**config.mk**
```make
export PLATFORM = asap7
export DESIGN_NAME = divider_unit
export DESIGN_NICKNAME = d
export VERILOG_FILES = /design/src/rtl/divider_unit.sv
export SDC_FILE = /design/constraint.sdc
export NUM_CORES = 1
export LEC_CHECK = 0
export BUFFER_PORTS_ARGS = -buffer_cell BUFx2_ASAP7_75t_R
export CORE_UTILIZATION = 56
export CORNER = TC
export CTS_CLUSTER_DIAMETER = 8
export DETAILED_ROUTE_END_ITERATION = 6
export PLACE_DENSITY = 0.78
export SYNTH_ARGS = -nofsm -noshare
export SYNTH_HDL_FRONTEND = slang
export SYNTH_SLANG_ARGS = --single-unit
```
**constraint.sdc**
```tcl
# times in ps, capacitances in fF
create_clock -name clk -period 660 [get_ports clk]
set_clock_uncertainty 20 [all_clocks]
set_input_delay 66 -clock clk [delete_from_list [all_inputs] [get_ports clk]]
set_output_delay 66 -clock clk [all_outputs]
set_load 10 [all_outputs]
```
**src/rtl/divider_unit.sv**
```systemverilog
// Iterative radix-2 restoring divider for RV32M DIV/DIVU/REM/REMU.
// One quotient bit per cycle; divide-by-zero and signed overflow finish without iterating.
module divider_unit #(
  parameter int unsigned DATA_WIDTH = 32
) (
  input  logic                  clk,
  input  logic                  arst,
  input  logic                  i_start,
  input  logic                  i_kill,
  input  logic [1:0]            i_op,
  input  logic [DATA_WIDTH-1:0] i_dividend,
  input  logic [DATA_WIDTH-1:0] i_divisor,
  output logic                  o_busy,
  output logic                  o_done,
  output logic [DATA_WIDTH-1:0] o_result
);

  localparam int unsigned CntW = $clog2(DATA_WIDTH);
  localparam logic [CntW-1:0] CntLast = CntW'(DATA_WIDTH - 1);
  localparam logic [DATA_WIDTH-1:0] MinNeg = {1'b1, {(DATA_WIDTH-1){1'b0}}};

  typedef enum logic [1:0] {StIdle, StCalc, StDone} state_e;

  state_e                state_q, state_d;
  logic                  rem_sel_q, rem_sel_d;
  logic                  neg_quot_q, neg_quot_d;
  logic                  neg_rem_q, neg_rem_d;
  logic [DATA_WIDTH-1:0] dvs_q, dvs_d;
  logic [DATA_WIDTH-1:0] quot_q, quot_d;
  logic [DATA_WIDTH-1:0] rem_q, rem_d;
  logic [CntW-1:0]       cnt_q, cnt_d;
  logic [DATA_WIDTH-1:0] result_q, result_d;

  logic                  accept, signed_op, a_neg, b_neg, div_zero, overflow, no_borrow;
  logic [DATA_WIDTH-1:0] a_mag, b_mag, special_res, rem_nx, quot_nx, quot_fin, rem_fin;
  logic [DATA_WIDTH:0]   rem_sh, diff;

  always_comb begin
    accept      = (state_q == StIdle) && i_start && !i_kill;
    signed_op   = ~i_op[0];
    a_neg       = signed_op & i_dividend[DATA_WIDTH-1];
    b_neg       = signed_op & i_divisor[DATA_WIDTH-1];
    a_mag       = a_neg ? -i_dividend : i_dividend;
    b_mag       = b_neg ? -i_divisor : i_divisor;
    div_zero    = (i_divisor == '0);
    overflow    = signed_op && (i_dividend == MinNeg) && (i_divisor == '1);
    // Remainder of a divide-by-zero is the raw dividend, never its magnitude.
    if (div_zero) special_res = i_op[1] ? i_dividend : '1;
    else          special_res = i_op[1] ? '0 : i_dividend;

    // Trial subtract is one bit wider than the data so the borrow is visible.
    rem_sh    = {rem_q, quot_q[DATA_WIDTH-1]};
    diff      = rem_sh - {1'b0, dvs_q};
    no_borrow = ~diff[DATA_WIDTH];
    rem_nx    = no_borrow ? diff[DATA_WIDTH-1:0] : rem_sh[DATA_WIDTH-1:0];
    quot_nx   = {quot_q[DATA_WIDTH-2:0], no_borrow};
    quot_fin  = neg_quot_q ? -quot_nx : quot_nx;
    rem_fin   = neg_rem_q ? -rem_nx : rem_nx;
  end

  always_comb begin
    state_d    = state_q;
    rem_sel_d  = rem_sel_q;
    neg_quot_d = neg_quot_q;
    neg_rem_d  = neg_rem_q;
    dvs_d      = dvs_q;
    quot_d     = quot_q;
    rem_d      = rem_q;
    cnt_d      = cnt_q;
    result_d   = result_q;
    unique case (state_q)
      StIdle: begin
        if (accept) begin
          rem_sel_d  = i_op[1];
          neg_quot_d = a_neg ^ b_neg;
          neg_rem_d  = a_neg;
          dvs_d      = b_mag;
          quot_d     = a_mag;
          rem_d      = '0;
          cnt_d      = '0;
          if (div_zero || overflow) begin
            state_d  = StDone;
            result_d = special_res;
          end else begin
            state_d  = StCalc;
          end
        end
      end
      StCalc: begin
        if (i_kill) begin
          state_d = StIdle;
        end else begin
          rem_d  = rem_nx;
          quot_d = quot_nx;
          cnt_d  = cnt_q + CntW'(1);
          if (cnt_q == CntLast) begin
            state_d  = StDone;
            result_d = rem_sel_q ? rem_fin : quot_fin;
          end
        end
      end
      StDone:  state_d = StIdle;
      default: state_d = StIdle;
    endcase
  end

  always_ff @(posedge clk or posedge arst) begin
    if (arst) begin
      state_q    <= StIdle;
      rem_sel_q  <= 1'b0;
      neg_quot_q <= 1'b0;
      neg_rem_q  <= 1'b0;
      dvs_q      <= '0;
      quot_q     <= '0;
      rem_q      <= '0;
      cnt_q      <= '0;
      result_q   <= '0;
    end else begin
      state_q    <= state_d;
      rem_sel_q  <= rem_sel_d;
      neg_quot_q <= neg_quot_d;
      neg_rem_q  <= neg_rem_d;
      dvs_q      <= dvs_d;
      quot_q     <= quot_d;
      rem_q      <= rem_d;
      cnt_q      <= cnt_d;
      result_q   <= result_d;
    end
  end

  assign o_busy   = (state_q != StIdle);
  assign o_done   = (state_q == StDone) && !i_kill;
  assign o_result = result_q;

endmodule
```
==> results of run 1 <==
-- final timing paths --
check                                              from                       end  cells after the start  slack (ps)
worst max-delay path              rem_q[28]$_DFFE_PP0P_  o_result[14]$_DFFE_PP0P_                     14          14
worst min-delay path                       i_divisor[0]      dvs_q[0]$_DFFE_PP0P_                      3           6
worst max register to register    rem_q[28]$_DFFE_PP0P_  o_result[14]$_DFFE_PP0P_                     14          14
worst min register to register  o_result[6]$_DFFE_PP0P_   o_result[6]$_DFFE_PP0P_                      1          39
max in group asynchronous                          arst   o_result[2]$_DFFE_PP0P_                      5         426
min in group asynchronous                          arst     dvs_q[27]$_DFFE_PP0P_                      4          15
-- metrics by stage --
stage | hold slack [ps] | worst slack [ps] | std cells | utilization (%) | power, mW
CTS | 2.40 | 15.7 | 1985 | 63.0 | 2.64
finish | 5.59 | 13.6 | 1990 | 63.1 | 2.67
detailed placement | 40.3 | -1.15 | 1946 | 61.4 | 2.39
global route | 0.957 | -0.486 | 1990 | 63.1 | 2.75
global placement | 37.2 | 5.06 | 1946 | 61.4 | 2.37
floorplan | 35.0 | 1.08 | 1724 | - | 2.12
-- timing repair --
item / in CTS / in global routing
setup buffers: 0 / 4
resized for setup: 0 / 3
setup endpoints to repair: 0 / 15
endpoints found under the hold margin: 14 / 4
hold buffers: 7 / 1
-- flip-flops by register name, summed over array words and instances, names as in the netlist --
signal	cells
quot_q	32
neg_rem_q	1
dvs_q	32
rem_q	32
state_q	2
o_result	32
cnt_q	5
neg_quot_q	1
rem_sel_q	1
-- area by class of cell --
| type | instances | area, um2 |
|---|---|---|
| Inverter | 122 | 5.39 |
| Tie cell | 138 | 6.04 |
| Clock buffer | 24 | 4.45 |
| Tap cell | 140 | 4.08 |
| Sequential cell | 138 | 52.3 |
| Timing Repair Buffer | 188 | 15.4 |
| Fill cell | 1917 | 132 |
| Clock inverter | 8 | 0.700 |
| Multi-Input combinational cell | 1232 | 138 |
-- layer usage --
layer,GRT usage [%],part of all wire (%),vias up
M1,-,-,6061
M2,34.0,34,9317
M3,28.6,50,1436
M4,3.14,14,115
M5,2.35,2.2,0
M6,0,0,0
M7,0,0,-
-- cell usage after synthesis, types with 52 or more instances --
cell type	instances	share of area, %
NAND2x1	110	4.8
AND2x2	93	4.0
XNOR2x2	114	9.0
XOR2x2	52	4.1
INVx1	121	2.6
DFFASRHQNx1	138	26
AO21x1	141	6.1
OA211x2	76	4.4
OA21x2	112	5.6
AND3x1	80	3.5
BUFx2	88	3.2
OR3x1	82	3.5
-- cell families (layout without fill, tap and decap cells) --
| kind of cell | Yosys count | count (layout) | synth area share, % |
|---|---|---|---|
| buffers and inverters | 216 | 342 | 6.10 |
| other | 1 | 138 | 0.0216 |
| adders and majority gates | 38 | 38 | 2.50 |
| AOI/OAI and AO/OA | 494 | 494 | 28.0 |
| and+or+nand+nor | 534 | 534 | 24.4 |
| xor gates and xnor gates | 166 | 166 | 13.1 |
| DFF | 138 | 138 | 25.8 |
-- power by group --
| group | total [mW] | internal [mW] | switching (mW) |
|---|---|---|---|
| registers | 0.540 | 0.398 | 0.141 |
| clock network | 0.251 | 0.142 | 0.109 |
| logic | 1.88 | 0.899 | 0.980 |
| total | 2.67 | 1.44 | 1.23 |
-- worst max-delay path: cells and delay by family (launching register included) --
kind                      cells  cell delay [ps]
buffers and inverters         1               31
DFF                           1               72
and+or+nand+nor               4              187
AOI/OAI and AO/OA             7              220
xor gates and xnor gates      2               89
==> impl_metrics.ini, run 1 <==
[place]
gp_congestion = 0.633
dpl.hpwl_um = 3960
placed_area_um2 = 220
io_buffers = 103

[floorplanning]
top_level_ports = 104
rows = 70
initial_utilization_pct = 56.5
coreArea_um2 = 358
die_w_um = 21.0
dieArea_um2 = 442
die_h_um = 21.0

[logic_synthesis]
synth_cells = 1587
dominantRegCellSynth = DFFASRHQNx1
ys_seq_area_share_pct = 25.8
ys_types = 40
synth-warning-count = 1
syn_area_um2 = 202
syn_avg_cell_area_um2 = 0.128
async_flop_share_pct = 100
synth_seq_cells = 138

[clock_tree]
htree_levels = 4
cts_tree = built
cts_sinks = 138
clockBufferDepth = 2
clock_latency_ps = 89
clk_pin_slew_ps = 15
clockRootBuffer = BUFx4
cts_buffers = 17

[drt]
postRouteAntennaNets = 0
wl_m4_um = 725
wl_m3_um = 2550
wl_per_cell_um = 2.58
num_vias = 16900
vias_per_cell = 8.51
drt-pass1-iter-count = 4
wl_um = 5130
post-route-drc-count = 0
drt_iter0_markers = 418
m2Wirelength_um = 1750

[sta]
slew_headroom_pct = 17.4
finalCritPeriodShare_pct = 97.9
setup_violations = 0
fin_crit_ps = 646
finalHoldViolCount = 0
worst_slew_pin_slew_ps = 264
finalSetupTns_ps = 0
maxSlewViolCount = 0
max_freq_mhz = 1550

[pwr]
pwr_density_cell_nw_per_um2 = 11800
irDropWorstVdd_v = 0.00468
p_leak_nw = 179

[cells_and_area]
finalInstanceArea_um2 = 226
area_growth_pct = 11.7
layout-drive-gt1-share_pct = 41.6
final_cell_mix = AO21x1, DFFASRHQNx1, TIEHIx1
diodes = 0
layout.nets = 1908
final_common_cell = AO21x1

[global_routing]
first_global_vias = 14700
grt_max_degree = 79
grt_pass1_wl_um = 7780
grtUsageTotal_pct = 14.0
grt_remaining_overflow = 0

[worst_setup_path]
cp-start-kind = register
crit_path_end_kind = register
cp.arrival_ps = 692
cp_max_fo = 11
path_cells = INVx1, AOI22x1, OA31x2, AOI221x1, OR4x1, AOI21x1, XNOR2x2, AO211x2, AND5x1, AND5x1, OR2x2, XNOR2x2, OA211x2, OAI22x1
crit_required_ps = 706
crit_type = register to register
cpPeakStageDelay_ps = 72
crit_slowest_cell = DFFASRHQNx1

[job]
drv_cap = 0

[hold_path]
hp-class = primary input to register

[status]
outcome = finished clean
Power figures use the tool's default switching activity.
==> inputs of run 2 (changes only) <==
Settings changed: CORE_ASPECT_RATIO set to 0.75.
==> run 2 against run 1 <==
Against the previous run: final area increased by 1.2%; first-iteration DRC count increased by 27%; die area increased by 0.18%; power increased by 4.0%; global-route usage increased by 0.32 points; combinational power about the same; sequential power about the same; non-clock buffer count increased by 8; sequential cell count unchanged; cell count decreased by 0.60%; clock power increased by 30%; setup slack got worse by 3.4 ps; largest cell class unchanged.
==> impl_metrics.ini, run 2 (same netlist as run 1, synthesis figures left out) <==
[global_routing]
grt_remaining_overflow = 0
first_global_vias = 14500
grtUsageTotal_pct = 14.3
grt_pass1_wl_um = 8030
grt_max_degree = 87

[worst_setup_path]
crit_path_end_kind = register
crit_required_ps = 700
path_cells = INVx1, AND2x2, FAx1, MAJx2, MAJx2, AO21x1, AO221x1, BUFx6f, AO21x2, BUFx3, OR3x1, OA211x2, AND4x1, AND5x1, AO21x1, XOR2x2, AO221x1, OA21x2
crit_family = compound AO/OA/AOI/OAI gates
cp-start-kind = register
crit_slowest_cell = DFFASRHQNx1
cpPeakStageDelay_ps = 60
crit_type = register to register
cp_max_fo = 11
cp.arrival_ps = 690
critPathBufInv = 3

[drt]
wl_per_cell_um = 2.71
post-route-drc-count = 0
wl_um = 5360
num_vias = 17000
wl_m4_um = 977
vias_per_cell = 8.61
m2Wirelength_um = 1850
drt-pass1-iter-count = 4
wl_m3_um = 2410
postRouteAntennaNets = 0
drt_iter0_markers = 531

[status]
outcome = finished clean

[pwr]
p_sw_mw = 1.27
pwr_density_cell_nw_per_um2 = 12100
irDropWorstVdd_v = 0.00729
p_leak_nw = 184
internal_power_mw = 1.51
clkPwrFrac_pct = 11.8
combPwrFrac_pct = 68.9
swShare_pct = 45.7
p_seq_share_pct = 19.3
totalPowerFinal_mw = 2.78

[clock_tree]
cts_sinks = 138
clockRootBuffer = BUFx8
cts_tree = built
clock_latency_ps = 85
htree_levels = 4
cts_buffers = 17
clockBufferDepth = 2
clk_pin_slew_ps = 13

[place]
gp_congestion = 0.640
preCtsSetupSlack_ps = 1.81
dp.cells = 1938
dpl.hpwl_um = 4140
io_buffers = 103

[sta]
maxSlewViolCount = 0
setup_violations = 0
max_freq_mhz = 1540
setup_ws_ps = 10.2
finalSetupTns_ps = 0
finalHoldViolCount = 0
finalCritPeriodShare_pct = 98.5
slew_headroom_pct = 21.2
fin_crit_ps = 650
rsz0062_at_grt = true
fin_hold_ws_ps = 4.31
worst_slew_pin_slew_ps = 252

[cells_and_area]
diodes = 0
area_growth_pct = 13.1
layout.nets = 1916
final_cell_mix = AO21x1, DFFASRHQNx1, TIEHIx1
final_common_cell = AO21x1
stdcell_count = 1978
layout-drive-gt1-share_pct = 42.0

[job]
drv_cap = 0

[hold_path]
hp-class = primary input to async pin

[floorplanning]
initial_utilization_pct = 57.0
coreArea_um2 = 355
die_h_um = 18.5
dieArea_um2 = 442
rows = 60
top_level_ports = 104
die_w_um = 24.0
[run 2: repair_timing]
item	4_1_cts	5_1_grt
endpoints found under the hold margin	1	0
setup buffers	0	7
hold buffers	1	0
pin swaps	0	3
setup endpoints to repair	2	16
resized for setup	1	5
[run 2: final cells by class]
type	count	area, um2
Multi-Input combinational cell	1232	138
Tie cell	138	6.04
Sequential cell	138	52.3
Timing Repair Buffer	196	16.2
Fill cell	1876	126
Clock inverter	13	1.76
Clock buffer	19	5.69
Tap cell	120	3.50
Inverter	122	5.39
[run 2: metrics by stage]
stage                     cell area, um2  utilization (%)
after CTS                            228             64.2
final                                229             64.4
after global placement               220             62.1
after global routing                 229             64.4
after detailed placement             220             62.1
after floorplan                      209                -
[run 2: worst paths after layout]
kind / start / endpoint / slack [ps] / cells after the start
setup / recovery: dvs_q[0]$_DFFE_PP0P_ / o_result[19]$_DFFE_PP0P_ / 10 / 18
hold / removal: arst / o_result[15]$_DFFE_PP0P_ / 4 / 2
setup reg to reg: dvs_q[0]$_DFFE_PP0P_ / o_result[19]$_DFFE_PP0P_ / 10 / 18
hold reg to reg: o_result[20]$_DFFE_PP0P_ / o_result[20]$_DFFE_PP0P_ / 37 / 1
max in group asynchronous: arst / dvs_q[3]$_DFFE_PP0P_ / 454 / 3
min in group clk: i_start / state_q[0]$_DFFE_PP0P_ / 7 / 3
[run 2: per-layer routing]
| layer | GRT usage [%] | vias up | share of wire (%) |
|---|---|---|---|
| M4 | 6.46 | 132 | 18 |
| M2 | 35.4 | 9286 | 35 |
| M3 | 26.1 | 1533 | 45 |
| M5 | 2.41 | 2 | 2.2 |
| M1 | - | 6077 | - |
| M6 | 0 | 0 | 0.019 |
| M7 | 0 | - | 0 |
[run 2: power groups by stage]
stage,sequential [mW],combinational [mW],clock (mW)
detailed placement,0.539,1.87,0
finish,0.537,1.91,0.327
floorplan,0.510,1.61,0
global placement,0.537,1.85,0
global route,0.543,1.97,0.338
CTS,0.534,1.87,0.328
==> inputs of run 3 (changes only) <==
Settings changed: CELL_PAD_IN_SITES_DETAIL_PLACEMENT set to 0, CELL_PAD_IN_SITES_GLOBAL_PLACEMENT set to 1, CORE_ASPECT_RATIO 0.75 to not set, CORE_UTILIZATION 56 to 45, PLACE_DENSITY 0.78 to 0.79.
==> run 3 against run 2 <==
Against the previous run: sequential cell count stayed put; critical path depth is 2 lower; largest power group unchanged; sequential power hardly changed; cell count is 3.2% higher; sequential share of layout area is 0.12 points lower; non-clock buffer count is 27 higher; via count is 1.5% lower; clock power is 26% lower; power is 2.5% lower; largest cell class unchanged; register-to-register slack better by 4 ps; first-iteration DRC count is 29% lower.
==> impl_metrics.ini, run 3 (same netlist as run 1, synthesis figures left out) <==
[status]
outcome = finished clean

[hold_path]
hold_path.startpoint = i_dividend[21]
hold_depth = 4
hp-class = primary input to register
hold_path_end = quot_q[21]$_DFFE_PP0P_

[clock_tree]
cts_buffers = 17
clockBufferDepth = 2
clock_latency_ps = 92
clk_pin_slew_ps = 17
cts_sinks = 138
clockRootBuffer = BUFx4
htree_levels = 4
cts_tree = built

[place]
gp_congestion = 0.620
dp.cells = 1981
dpl.hpwl_um = 4220
io_buffers = 103

[pwr]
p_seq_share_pct = 19.9
irDropWorstVdd_v = 0.00475
swShare_pct = 46.0
pwr_density_cell_nw_per_um2 = 11800
p_leak_nw = 184
clkPwrFrac_pct = 8.9
totalPowerFinal_mw = 2.71
p_sw_mw = 1.24
combPwrFrac_pct = 71.2
internal_power_mw = 1.46

[drt]
postRouteAntennaNets = 0
vias_per_cell = 8.21
drt-pass1-iter-count = 4
num_vias = 16800
drt_iter0_markers = 375
wl_um = 5420
post-route-drc-count = 0
wl_per_cell_um = 2.66

[worst_setup_path]
cp-start-kind = register
crit_type = register to register
rr_worst_depth = 16
cpPeakStageDelay_ps = 86
crit_path_end_kind = register
r2r_slack_ps = 14
path_cells = XNOR2x2, AND4x1, AND4x1, OA21x2, OR4x1, AOI21x1, BUFx6f, AND3x1, OR4x1, AND3x2, AND4x1, BUFx6f, AO31x2, XNOR2x2, OA211x2, OAI22x1
r2r_start = dvs_q[29]$_DFFE_PP0P_
cp.arrival_ps = 695
r2r_end = o_result[17]$_DFFE_PP0P_
critPathMostFrequentCell = AND4x1
crit_required_ps = 709
crit_slowest_cell = DFFASRHQNx1
cp_max_fo = 13

[global_routing]
first_global_vias = 14700
grt_pass1_wl_um = 8110
grtUsageTotal_pct = 12.1
grt_max_degree = 73
grt_remaining_overflow = 0

[cells_and_area]
final_cell_mix = AO21x1, DFFASRHQNx1, TIEHIx1
layout-drive-gt1-share_pct = 43.1
layout.nets = 1944
finalCoreUtilization_pct = 51.6
fill_cells = 2341
stdcell_count = 2042
area_growth_pct = 13.6
diodes = 0

[floorplanning]
dieArea_um2 = 539
initial_utilization_pct = 45.4
rows = 78
die_h_um = 23.2
top_level_ports = 104
die_w_um = 23.2
coreArea_um2 = 446

[sta]
fin_crit_ps = 646
slew_headroom_pct = 23.0
fin_hold_ws_ps = 6.67
maxSlewViolCount = 0
finalCritPeriodShare_pct = 97.8
worst_slew_pin_slew_ps = 247
finalSetupTns_ps = 0
rsz0062_at_grt = true
max_freq_mhz = 1550
finalHoldViolCount = 0
setup_violations = 0

[job]
drv_cap = 0
run 3: layout make-up:
type	count	area (um2)	share of cell area, %
sequential	138	52.3	22.7
timing repair buffer	223	18.5	8.04
multi-input combinational	1233	138	60.1
clock buffer	23	4.11	1.79
tap	156	4.55	1.98
clock inverter	9	0.787	0.342
tie	138	6.04	2.62
inverter	122	5.39	2.34
run 3: critical path: cells and delay by family, from the launching register on:
family	cells	cell delay [ps]
simple gates	7	223
compound gates	5	140
xor+xnor	2	87
flops	1	86
buf+inv	2	58
run 3: worst max-delay path by stage:
stage                          startpoint                       end  cells past startpoint
global placement            i_dividend[4]  o_result[26]$_DFFE_PP0P_                     16
finish              dvs_q[29]$_DFFE_PP0P_  o_result[17]$_DFFE_PP0P_                     16
detailed placement          i_dividend[4]  o_result[26]$_DFFE_PP0P_                     16
global route        rem_q[28]$_DFFE_PP0P_  o_result[31]$_DFFE_PP0P_                     15
CTS                  dvs_q[0]$_DFFE_PP0P_  o_result[13]$_DFFE_PP0P_                     18
floorplan            dvs_q[0]$_DFFE_PP0P_  o_result[17]$_DFFE_PP0P_                     18
run 3: repair_timing:
action / in CTS / in global routing
gates resized for setup: 0 / 14
hold buffers: 11 / 5
setup endpoints to repair: 0 / 15
hold endpoints to repair: 75 / 5
setup buffers: 0 / 11
run 3: power by group through the flow:
stage / Combinational (mW) / Clock (mW) / Sequential, mW
finish: 1.93 / 0.241 / 0.540
detailed placement: 1.88 / 0 / 0.544
global placement: 1.87 / 0 / 0.543
floorplan: 1.61 / 0 / 0.510
global route: 2.00 / 0.251 / 0.550
CTS: 1.89 / 0.243 / 0.539
run 3: stage by stage:
stage               worst slack [ps]  instance area, um2
floorplan                       1.08                 209
global placement               -7.48                 222
detailed placement             -15.3                 222
CTS                             4.31                 228
global route                   -3.30                 230
finish                          14.4                 230
run 3: routing by layer:
layer  up-vias  share of wire, %  wire length [um]  track usage, %
M7           -                 0                 0               0
M4          89                11               586            3.46
M3        1107                49              2650            24.1
M2        9443                39              2090            29.2
M6           0                 0                 0               0
M5           0               1.8               100            2.27
M1        6132                 -                 -               -
